<file path="config.mk">
export PLATFORM = asap7
export DESIGN_NAME = mac_accumulator
export DESIGN_NICKNAME = d
export VERILOG_FILES = /design/src/rtl/mac_accumulator.sv
export SDC_FILE = /design/constraint.sdc
export NUM_CORES = 1
export LEC_CHECK = 0
export BUFFER_PORTS_ARGS = -buffer_cell BUFx3_ASAP7_75t_R
export CAP_MARGIN = 20
export CORE_MARGIN = 1.5
export CORE_UTILIZATION = 54
export CORNER = TC
export CTS_CLUSTER_DIAMETER = 8
export DETAILED_ROUTE_END_ITERATION = 8
export PLACE_DENSITY = 0.82
export REMOVE_ABC_BUFFERS = 1
export SETUP_SLACK_MARGIN = 5.0
export SYNTH_ARGS = -nofsm -noshare
export SYNTH_HDL_FRONTEND = slang
export SYNTH_SLANG_ARGS = --single-unit
</file>
<file path="constraint.sdc">
# times in ps, capacitances in fF
create_clock -name clk -period 350 [get_ports clk]
set_clock_uncertainty 10 [all_clocks]
set_input_delay 35 -clock clk [delete_from_list [all_inputs] [get_ports clk]]
set_output_delay 35 -clock clk [all_outputs]
set_load 3 [all_outputs]
</file>
<file path="src/rtl/mac_accumulator.sv">
// Dot-product accumulator behind the 8-bit array multiplier. It sums len unsigned
// products into a wrapping ACC_W-bit register and presents the sum over valid/ready.
module mac_accumulator #(
  parameter int PROD_W = 16,
  parameter int ACC_W  = 24,
  parameter int LEN_W  = 8
) (
  input  logic              clk,
  input  logic              rst,
  input  logic              start,
  input  logic [LEN_W-1:0]  len,
  input  logic              prod_valid,
  input  logic [PROD_W-1:0] prod,
  output logic              prod_ready,
  output logic              res_valid,
  input  logic              res_ready,
  output logic [ACC_W-1:0]  result,
  output logic              overflow,
  output logic              busy
);

  typedef enum logic [1:0] {
    IDLE  = 2'd0,
    ACCUM = 2'd1,
    DONE  = 2'd2
  } state_t;

  state_t             state;
  logic [ACC_W-1:0]   acc;
  logic [LEN_W-1:0]   count;
  logic [ACC_W:0]     sum_ext;

  // One extra bit on the adder exposes the carry out of ACC_W for the sticky flag.
  always_comb begin
    sum_ext = {1'b0, acc} + {{(ACC_W - PROD_W + 1){1'b0}}, prod};
  end

  assign prod_ready = (state == ACCUM);
  assign res_valid  = (state == DONE);
  assign busy       = (state != IDLE);

  always_ff @(posedge clk or posedge rst) begin
    if (rst) begin
      state    <= IDLE;
      acc      <= '0;
      count    <= '0;
      result   <= '0;
      overflow <= 1'b0;
    end else begin
      case (state)
        IDLE: begin
          if (start) begin
            acc      <= '0;
            overflow <= 1'b0;
            if (len != '0) begin
              count <= len;
              state <= ACCUM;
            end else begin
              result <= '0;
              state  <= DONE;
            end
          end
        end
        ACCUM: begin
          if (prod_valid) begin
            acc      <= sum_ext[ACC_W-1:0];
            overflow <= overflow | sum_ext[ACC_W];
            count    <= count - LEN_W'(1);
            if (count == LEN_W'(1)) begin
              result <= sum_ext[ACC_W-1:0];
              state  <= DONE;
            end
          end
        end
        DONE: begin
          if (res_ready) begin
            state <= IDLE;
          end
        end
        default: state <= IDLE;
      endcase
    end
  end

endmodule

</file>
; ---- Yosys cells after proc, flatten, opt, wreduce, memory -nomap -nowiden
; Cells that the tools add are included.
[totals]
mem_bits_ro = 0
ram_bits = 0
regBits = 59
n_memories = 0
output_inout_bits = 28
latchBits = 0
wordCells = 46
[op_classes]
n_div = 0
bitwise_logic = 1
add_sub_neg = 2
n_lt_le_gt_ge = 0
eq_ne = 9
n_mux = 21
shifts = 0
n_reduce_logical = 8
n_mul = 0
[op_table]
columns = op, n
row1 = 24-bit two-way mux, 6
row2 = 24-bit one-hot mux with 2 select lines, 2
row3 = 24-bit by 16-bit adder with 25-bit output, 1
row4 = 8-bit two-way mux, 3
row5 = 8-bit one-hot mux with 2 select lines, 1
row6 = 2-bit two-way mux, 5
row7 = 8-bit by 1-bit equality test with 1-bit output (second input constant), 1
row8 = 2-bit != test (second input constant), 4
row9 = 4-bit AND reduction, 2
row10 = 8-bit nonzero test, 1
row11 = 8-bit by 1-bit subtractor with 8-bit output (second input constant), 1
row12 = 2-bit one-hot mux with 3 select lines, 1
row13 = 5-bit AND reduction, 1
row14 = 2-bit by 1-bit != test with 1-bit output (second input constant), 2
row15 = 2-bit nonzero test, 2
row16 = 3-bit AND reduction, 1
row17 = 2-bit by 1-bit equality test with 1-bit output (second input constant), 1
row18 = 2-bit equality test (second input constant), 1
row19 = 2-bit zero test, 1
row20 = 1-bit two-way mux, 2
row21 = 1-bit one-hot mux with 2 select lines, 1
row22 = 1-bit OR, 1

; ---- Depth between registers and ports, before layout
; Gate-level depths: netlist (run 1).
[depth]
word_depth = 4
mapped_depth = 11
depth_no_buf = 11

; ---- Worst setup path before layout (run 1)
; Ideal clock, no wire load.
[synth_timing]
path_kind = reg-to-reg
start = register acc[0]
end = register acc[20]
stages_incl_launch_ff = 12
n_path_buf = 0
t_arrival_ps = 356.0
setup_time_ps = 28.1
slack_ps = -44.2
cell_sequence = DFFASRHQNx1 -> INVx1 -> AND2x2 -> FAx1 -> INVx1 -> MAJx2 -> MAJx2 -> AO21x2 -> AND4x2 -> NOR2x1 -> OR5x1 -> OAI21x1
[synth_between]
elab_chain_len = 3
[synth_rtl]
columns = element, line_no
row1 = from (decl), 29  ; logic [ACC_W-1:0] acc;
row2 = from (signal assigned), 66  ; acc <= sum_ext[ACC_W-1:0];
row3 = 24-bit by 16-bit adder with 25-bit output, 35  ; sum_ext = {1'b0, acc} + {{(ACC_W - PROD_W + 1){1'b0}}, prod};
row4 = 24-bit two-way mux, 65  ; if (prod_valid) begin
row5 = 24-bit one-hot mux with 2 select lines, 50  ; case (state)
; No other way between the ends. The select of a mux whose other input is x is not followed.
; A chain may end at the register's enable or synchronous reset.

; ---- Final worst setup path (run 1)
[layout_timing]
start = register acc[0]
end = register result[18]
[layout_between]
elab_chain_len = 4
[layout_rtl]
columns = element, line_no
row1 = 24-bit by 16-bit adder with 25-bit output, 35
row2 = 24-bit two-way mux, 69  ; if (count == LEN_W'(1)) begin
row3 = 24-bit two-way mux, 65
row4 = 24-bit one-hot mux with 2 select lines, 50
row5 = to (signal assigned), 70  ; result <= sum_ext[ACC_W-1:0];
row6 = to (decl), 17  ; output logic [ACC_W-1:0] result,
; No other way between the ends. The select of a mux whose other input is x is not followed.

==> metrics, run 1 <==
Clock power frac 11.0%; switching share of power 41.3%; failing checks negative setup slack; Mapped Cells 455; Buffers on Ports 56; Slew @ Worst Pin 136 ps; Finish-stage setup viols 20; Ant. Diodes 0; status complete, but fails checks; clock sinks 59; synth unique cells 42; Power Internal 898 µW; Final GP Congestion 0.550; fin nets 647; Final Instance Count excl. Fillers 699; Tot Pwr 1530 µW; die width 13.8 µm; multi-input logic area 36.4 µm²; Startpoint Class flip-flop; Antenna Nets Post-Route 0; GRT overflow 0; M2 WL 478 µm; worst vdd ir 0.00809 V; final setup TNS -300 ps; Residual DRC 0; CTS Root Cell BUFx4; CP cell instances INVx1 -> AND2x2 -> FAx1 -> INVx1 -> MAJx2 -> MAJx2 -> AO21x2 -> AND4x2 -> OA211x2 -> XNOR2x1 -> AO31x2; vias in the first global route 4,682; critical path's largest stage delay 63 ps; hold violation count in the final report 0; NetSw 632 µW; Seq pwr share 23.2%; Tmin final 375 ps; Die Y 13.8 µm; Synth-to-Final Area Change 24.5%; worst setup margin -24.7 ps; Max Cap Viol 0; largest net degree at the start of global routing 33; commonest non-fill, non-tap cells in the layout BUFx3, DFFASRHQNx1, TIEHIx1; Core Footprint 113 µm²; Max Slew Vio Count 0; Clk pin slew, worst setup/hold paths 21 ps; standard-cell rows 39; WL M3 709 µm; Place WS -36.2 ps; CP endpoint kind flip-flop; vias per inst 7.07; most common cell after layout, fill and taps aside BUFx3; Max FO, Critical Path 5; DRT Pass-1 Iters 3; io pins 57; type of the worst setup path reg -> reg; Achievable Freq 2670 MHz; warning count from the yosys run 1; Post-Synthesis Cell Area 62.5 µm²; worst path required time 384 ps; die footprint 189 µm²; DRT iter0 DRCs 139; worst endpoint data arrival time 409 ps; H-tree depth 3; Routed WL per cell 2.01 µm; Post-Route WL 1410 µm; Worst-Skew Late Latency 62 ps; asr flop ratio synth 100%; pwr dens 19,700 mW/mm²; # fillers 561; M4 WL 168 µm; Hold WC Path Type in -> async; Tcrit/Tclk final 107%; Starting Density 55.5%; synthesized area per cell 0.137 µm²; clk buf depth 2; first-pass GRT wire length 2260 µm; hpwl dp 1030 µm; Combinational Power Share 65.8%; post-synthesis sequential area ratio 35.8%; layout cell share with drive strength beyond 1 41.1%; CTS tree done; Inst Count DP 663; RSZ-0062 raised after global routing true; ys flop type DFFASRHQNx1; DR vias 4,943; TritonCTS Buffers 9; FF/Latch Area 22.4 µm²; headroom to the max-slew limit 57.6%; GRT Resource Usage Total 9.05%; #FFs+latches synth 59; LEAKAGE 0.0576 µW; critical path's slowest cell DFFASRHQNx1
[routing by layer]
metal,share of wire (%),track usage [%],up-vias
M1,-,-,1838
M2,34,19.8,2688
M3,50,19.0,366
M4,12,2.05,51
M5,3.5,3.20,0
M6,0,0,0
M7,0,0,-
[synthesized netlist by cell type, types with 3 or more instances]
| cell | number | share of area [%] |
|---|---|---|
| XNOR2x2 | 23 | 5.9 |
| AO31x2 | 5 | 1.9 |
| OAI21x1 | 19 | 3.5 |
| AND3x1 | 26 | 3.6 |
| OA211x2 | 6 | 1.1 |
| BUFx2 | 16 | 1.9 |
| AOI21x1 | 10 | 1.9 |
| NAND2x1 | 11 | 1.5 |
| AND4x1 | 5 | 0.82 |
| OA21x2 | 26 | 4.2 |
| XOR2x2 | 9 | 2.3 |
| AND2x2 | 26 | 3.6 |
| OR5x1 | 3 | 0.56 |
| INVx1 | 60 | 4.2 |
| AO32x1 | 9 | 1.7 |
| MAJx2 | 5 | 1.1 |
| OR3x1 | 12 | 1.7 |
| OR4x1 | 3 | 0.49 |
| OR2x2 | 13 | 1.8 |
| XNOR2x1 | 8 | 2.2 |
| DFFASRHQNx1 | 59 | 36 |
| AO21x1 | 47 | 6.6 |
| NOR2x1 | 9 | 1.3 |
| OAI22x1 | 6 | 1.4 |
| AO22x1 | 17 | 3.6 |
[stage by stage]
stage                     utilization (%)  hold WS, ps  instance area (µm²)
final                                69.1         2.12                 77.8
after global routing                 69.1        0.198                 77.8
after CTS                            68.8        0.504                 77.5
after detailed placement             65.7         42.0                 73.9
after global placement               65.7         41.0                 73.9
after floorplan                         -         21.2                 63.8
[worst max-delay path: cells and delay by family, from the launching register on]
kind                       cells  cell delay, ps
xor gates and xnor gates       1              23
adders and majority gates      3              70
DFF                            1              63
buffers and inverters          2              32
AOI/OAI and AO/OA              3              86
and+or+nand+nor                2              71
[flip-flops by register name, indices dropped and copies added, names as in the netlist]
register	cells
acc	24
count	8
overflow	1
result	24
state	2
[power by group through the flow]
| stage | logic [µW] | registers (µW) | clock network (µW) |
|---|---|---|---|
| 5_1_grt | 1040 | 361 | 177 |
| 3_5_place_dp | 959 | 361 | 0 |
| 3_3_place_gp | 947 | 358 | 0 |
| 4_1_cts | 998 | 354 | 170 |
| 2_1_floorplan | 729 | 363 | 0 |
| 6_report | 1010 | 356 | 168 |
[logic make-up after synthesis]
logic type | count (synthesis) | synth area share (%)
XOR/XNOR | 42 | 11.0
buffers and inverters | 77 | 6.16
AND/OR/NAND/NOR | 114 | 16.8
other | 1 | 0.0700
AO/OA/AOI/OAI | 156 | 28.8
adder cells (fa/ha/maj) | 6 | 1.38
flip-flops | 59 | 35.8
[worst paths after layout]
path                                         from                      to  slack (ps)  cells after the start
setup / recovery               acc[0]$_DFFE_PP0P_  result[18]$_DFFE_PP0P_         -25                     11
hold / removal                                rst    state[0]$_DFFE_PP0P_           2                      3
setup reg to reg               acc[0]$_DFFE_PP0P_  result[18]$_DFFE_PP0P_         -25                     11
hold reg to reg            result[10]$_DFFE_PP0P_  result[10]$_DFFE_PP0P_          46                      1
max in group asynchronous                     rst  result[10]$_DFFE_PP0P_         239                      4
min in group clk                           len[4]    count[4]$_DFFE_PP0P_           3                      3
[final cells by class]
cell class	instances	share of cell area (%)
clock buffers	15	2.38
flip-flops and latches	59	28.8
tie cells	59	3.32
multi-input cells	318	46.7
repair buffers	109	12.4
inverters	61	3.51
well taps	78	2.92
[what timing repair did]
item / in CTS / in global routing
endpoints found under the hold margin: 35 / 2
setup endpoints to repair: 24 / 25
hold buffers: 12 / 2
pin swaps: 29 / 21
gates resized for setup: 5 / 4
setup buffers: 7 / 1
No activity file was read; power rests on OpenSTA's default activity.
==> inputs of run 2 (changes only) <==
--- a/config.mk
+++ b/config.mk
@@ -5,6 +5,7 @@
 export SDC_FILE = /design/constraint.sdc
 export NUM_CORES = 1
 export LEC_CHECK = 0
+export ABC_AREA = 1
 export BUFFER_PORTS_ARGS = -buffer_cell BUFx3_ASAP7_75t_R
 export CAP_MARGIN = 20
 export CORE_MARGIN = 1.5
==> metrics, run 2 <==
Crit Reg-Reg Endpoint result[19]$_DFFE_PP0P_; Antenna Nets Post-Route 0; most common cell after layout, fill and taps aside NOR2x1; warning count from the yosys run 1; Synth-to-Final Area Change 17.8%; standard-cell rows 40; Layout Utilization 65.4%; ys flop type DFFASRHQNx1; GRT overflow 0; GRT Resource Usage Total 7.95%; Worst Hold End count[2]$_DFFE_PP0P_; clk buf depth 2; most common cell in the netlist NOR2x1; H-tree depth 3; Tcrit/Tclk final 96.3%; Final Instance Count excl. Fillers 751; vias per inst 6.47; Hold WC Path Type in -> reg; commonest non-fill, non-tap cells in the layout NOR2x1, INVx1, BUFx3; DRT iter0 DRCs 109; fin nets 696; Max Cap Viol 0; die footprint 198 µm²; Residual DRC 0; LEAKAGE 0.0529 µW; top cells by area, synth DFFASRHQNx1, NOR2x1, AOI21x1, NAND2x1, OAI21x1; die width 14.1 µm; Startpoint Class flip-flop; headroom to the max-slew limit 43.4%; asr flop ratio synth 100%; type of the worst setup path reg -> reg; TritonCTS Buffers 9; io pins 57; status completed; Buffers on Ports 56; Routed WL per cell 1.68 µm; worst endpoint data arrival time 369 ps; DR vias 4,862; Critical R2R Launch state[1]$_DFFE_PP0P_; final setup TNS 0 ps; worst vdd ir 0.00915 V; Max Slew Vio Count 0; hold violation count in the final report 0; Synth top area share 33.8%; pwr dens 20,700 mW/mm²; Worst-Skew Late Latency 63 ps; register-to-register setup slack 13 ps; Max FO, Critical Path 16; min-delay src len[2]; synth unique cells 32; Ant. Diodes 0; worst path required time 382 ps; Post-Route WL 1260 µm; first-pass GRT wire length 2100 µm; CP endpoint kind flip-flop; layout cell share with drive strength beyond 1 22.1%; Finish-stage setup viols 0; Die Y 14.1 µm; Slew @ Worst Pin 181 ps; Clk pin slew, worst setup/hold paths 22 ps; largest net degree at the start of global routing 60; vias in the first global route 4,616; area leader, netlist DFFASRHQNx1; Inst Count DP 725; Tmin final 337 ps; Mapped Cells 536; Hold Path Depth 4; hpwl dp 988 µm; Final GP Congestion 0.568; Achievable Freq 2970 MHz; CTS tree done; Starting Density 55.6%; post-synthesis sequential area ratio 33.8%; RSZ-0062 raised after global routing false; CTS Root Cell BUFx4; worst r2r path cells 9; Top Registers acc (24), result (24), count (8); Core Footprint 119 µm²; DRT Pass-1 Iters 3; synthesized area per cell 0.123 µm²; Post-Synthesis Cell Area 66.1 µm²; Tot Pwr 1610 µW; clock sinks 59; synth cell count leaders NOR2x1, INVx1, AOI21x1; #FFs+latches synth 59
## run 2: cell types whose count changed in the layout (fill, tap and decap cells not counted), sizes merged, moves of 14 or more
| cell | before | now |
|---|---|---|
| NOR2 | 9 | 94 |
| AOI21 | 10 | 65 |
| NAND2 | 11 | 54 |
| BUF | 124 | 89 |
| INV | 61 | 92 |
| XNOR2 | 31 | 9 |
| OA21 | 26 | 5 |
| AO22 | 18 | 3 |
| OAI21 | 19 | 33 |
## run 2: kinds of logic after synthesis
kind of cell	synth area share [%]
simple gates	26.2
fa+ha+maj	0.309
xor+xnor	5.09
other cells	0.0662
flops	33.8
buf+inv	8.47
compound gates	26.1
## run 2: how the worst max path moves through the flow
stage,slack [ps],cells after the start,startpoint,to
global placement,20,8,state[1]$_DFFE_PP0P_,result[23]$_DFFE_PP0P_
finish,13,9,state[1]$_DFFE_PP0P_,result[19]$_DFFE_PP0P_
floorplan,-400,9,state[1]$_DFFE_PP0P_,result[7]$_DFFE_PP0P_
CTS,16,8,state[1]$_DFFE_PP0P_,result[15]$_DFFE_PP0P_
detailed placement,15,8,state[1]$_DFFE_PP0P_,result[15]$_DFFE_PP0P_
global route,5,12,acc[0]$_DFFE_PP0P_,acc[18]$_DFFE_PP0P_
## run 2: stage by stage
stage          cell area [µm²]  hold slack, ps  setup slack [ps]
2_1_floorplan             67.0            37.1              -400
3_3_place_gp              75.2            48.0              19.9
3_5_place_dp              75.2            48.8              14.7
4_1_cts                   77.4            1.53              16.2
5_1_grt                   77.9            2.25              5.13
6_report                  77.9            4.66              12.8
## run 2: final cells by class
cell class                 count  area [µm²]
clock buffer                  13        1.55
clock inverter                 3       0.233
fill                         668        41.1
inverter                      89        4.02
multi-input combinational    372        38.2
sequential                    59        22.4
tap                           80        2.33
tie                           59        2.58
timing repair buffer          76        6.62
## run 2: repair_timing
action                     in CTS  in global routing
setup buffers                   0                  4
hold buffers                    5                  1
resized for setup               0                  2
setup endpoints to repair       0                  7
hold endpoints to repair        5                  1
## run 2: power breakdown
| group | total [µW] | switching [µW] | internal, µW |
|---|---|---|---|
| combinational | 1050 | 644 | 402 |
| sequential | 403 | 74.1 | 329 |
| clock | 161 | 77.7 | 83.2 |
## run 2: metal layers
layer  routed length (µm)  GRT usage (%)
M7                      0              0
M6                      0              0
M5                     29           1.85
M4                    113           2.41
M3                    640           16.5
M2                    479           18.0
## run 2: critical path, stage by stage, from the launching register on
cell         delay, ps
DFFASRHQNx1         80
INVx2               15
NOR2x1              16
INVx2               14
OA22x2              27
AND2x4              23
AND3x1              37
BUFx3               47
NOR2x1              23
AOI21x1             15
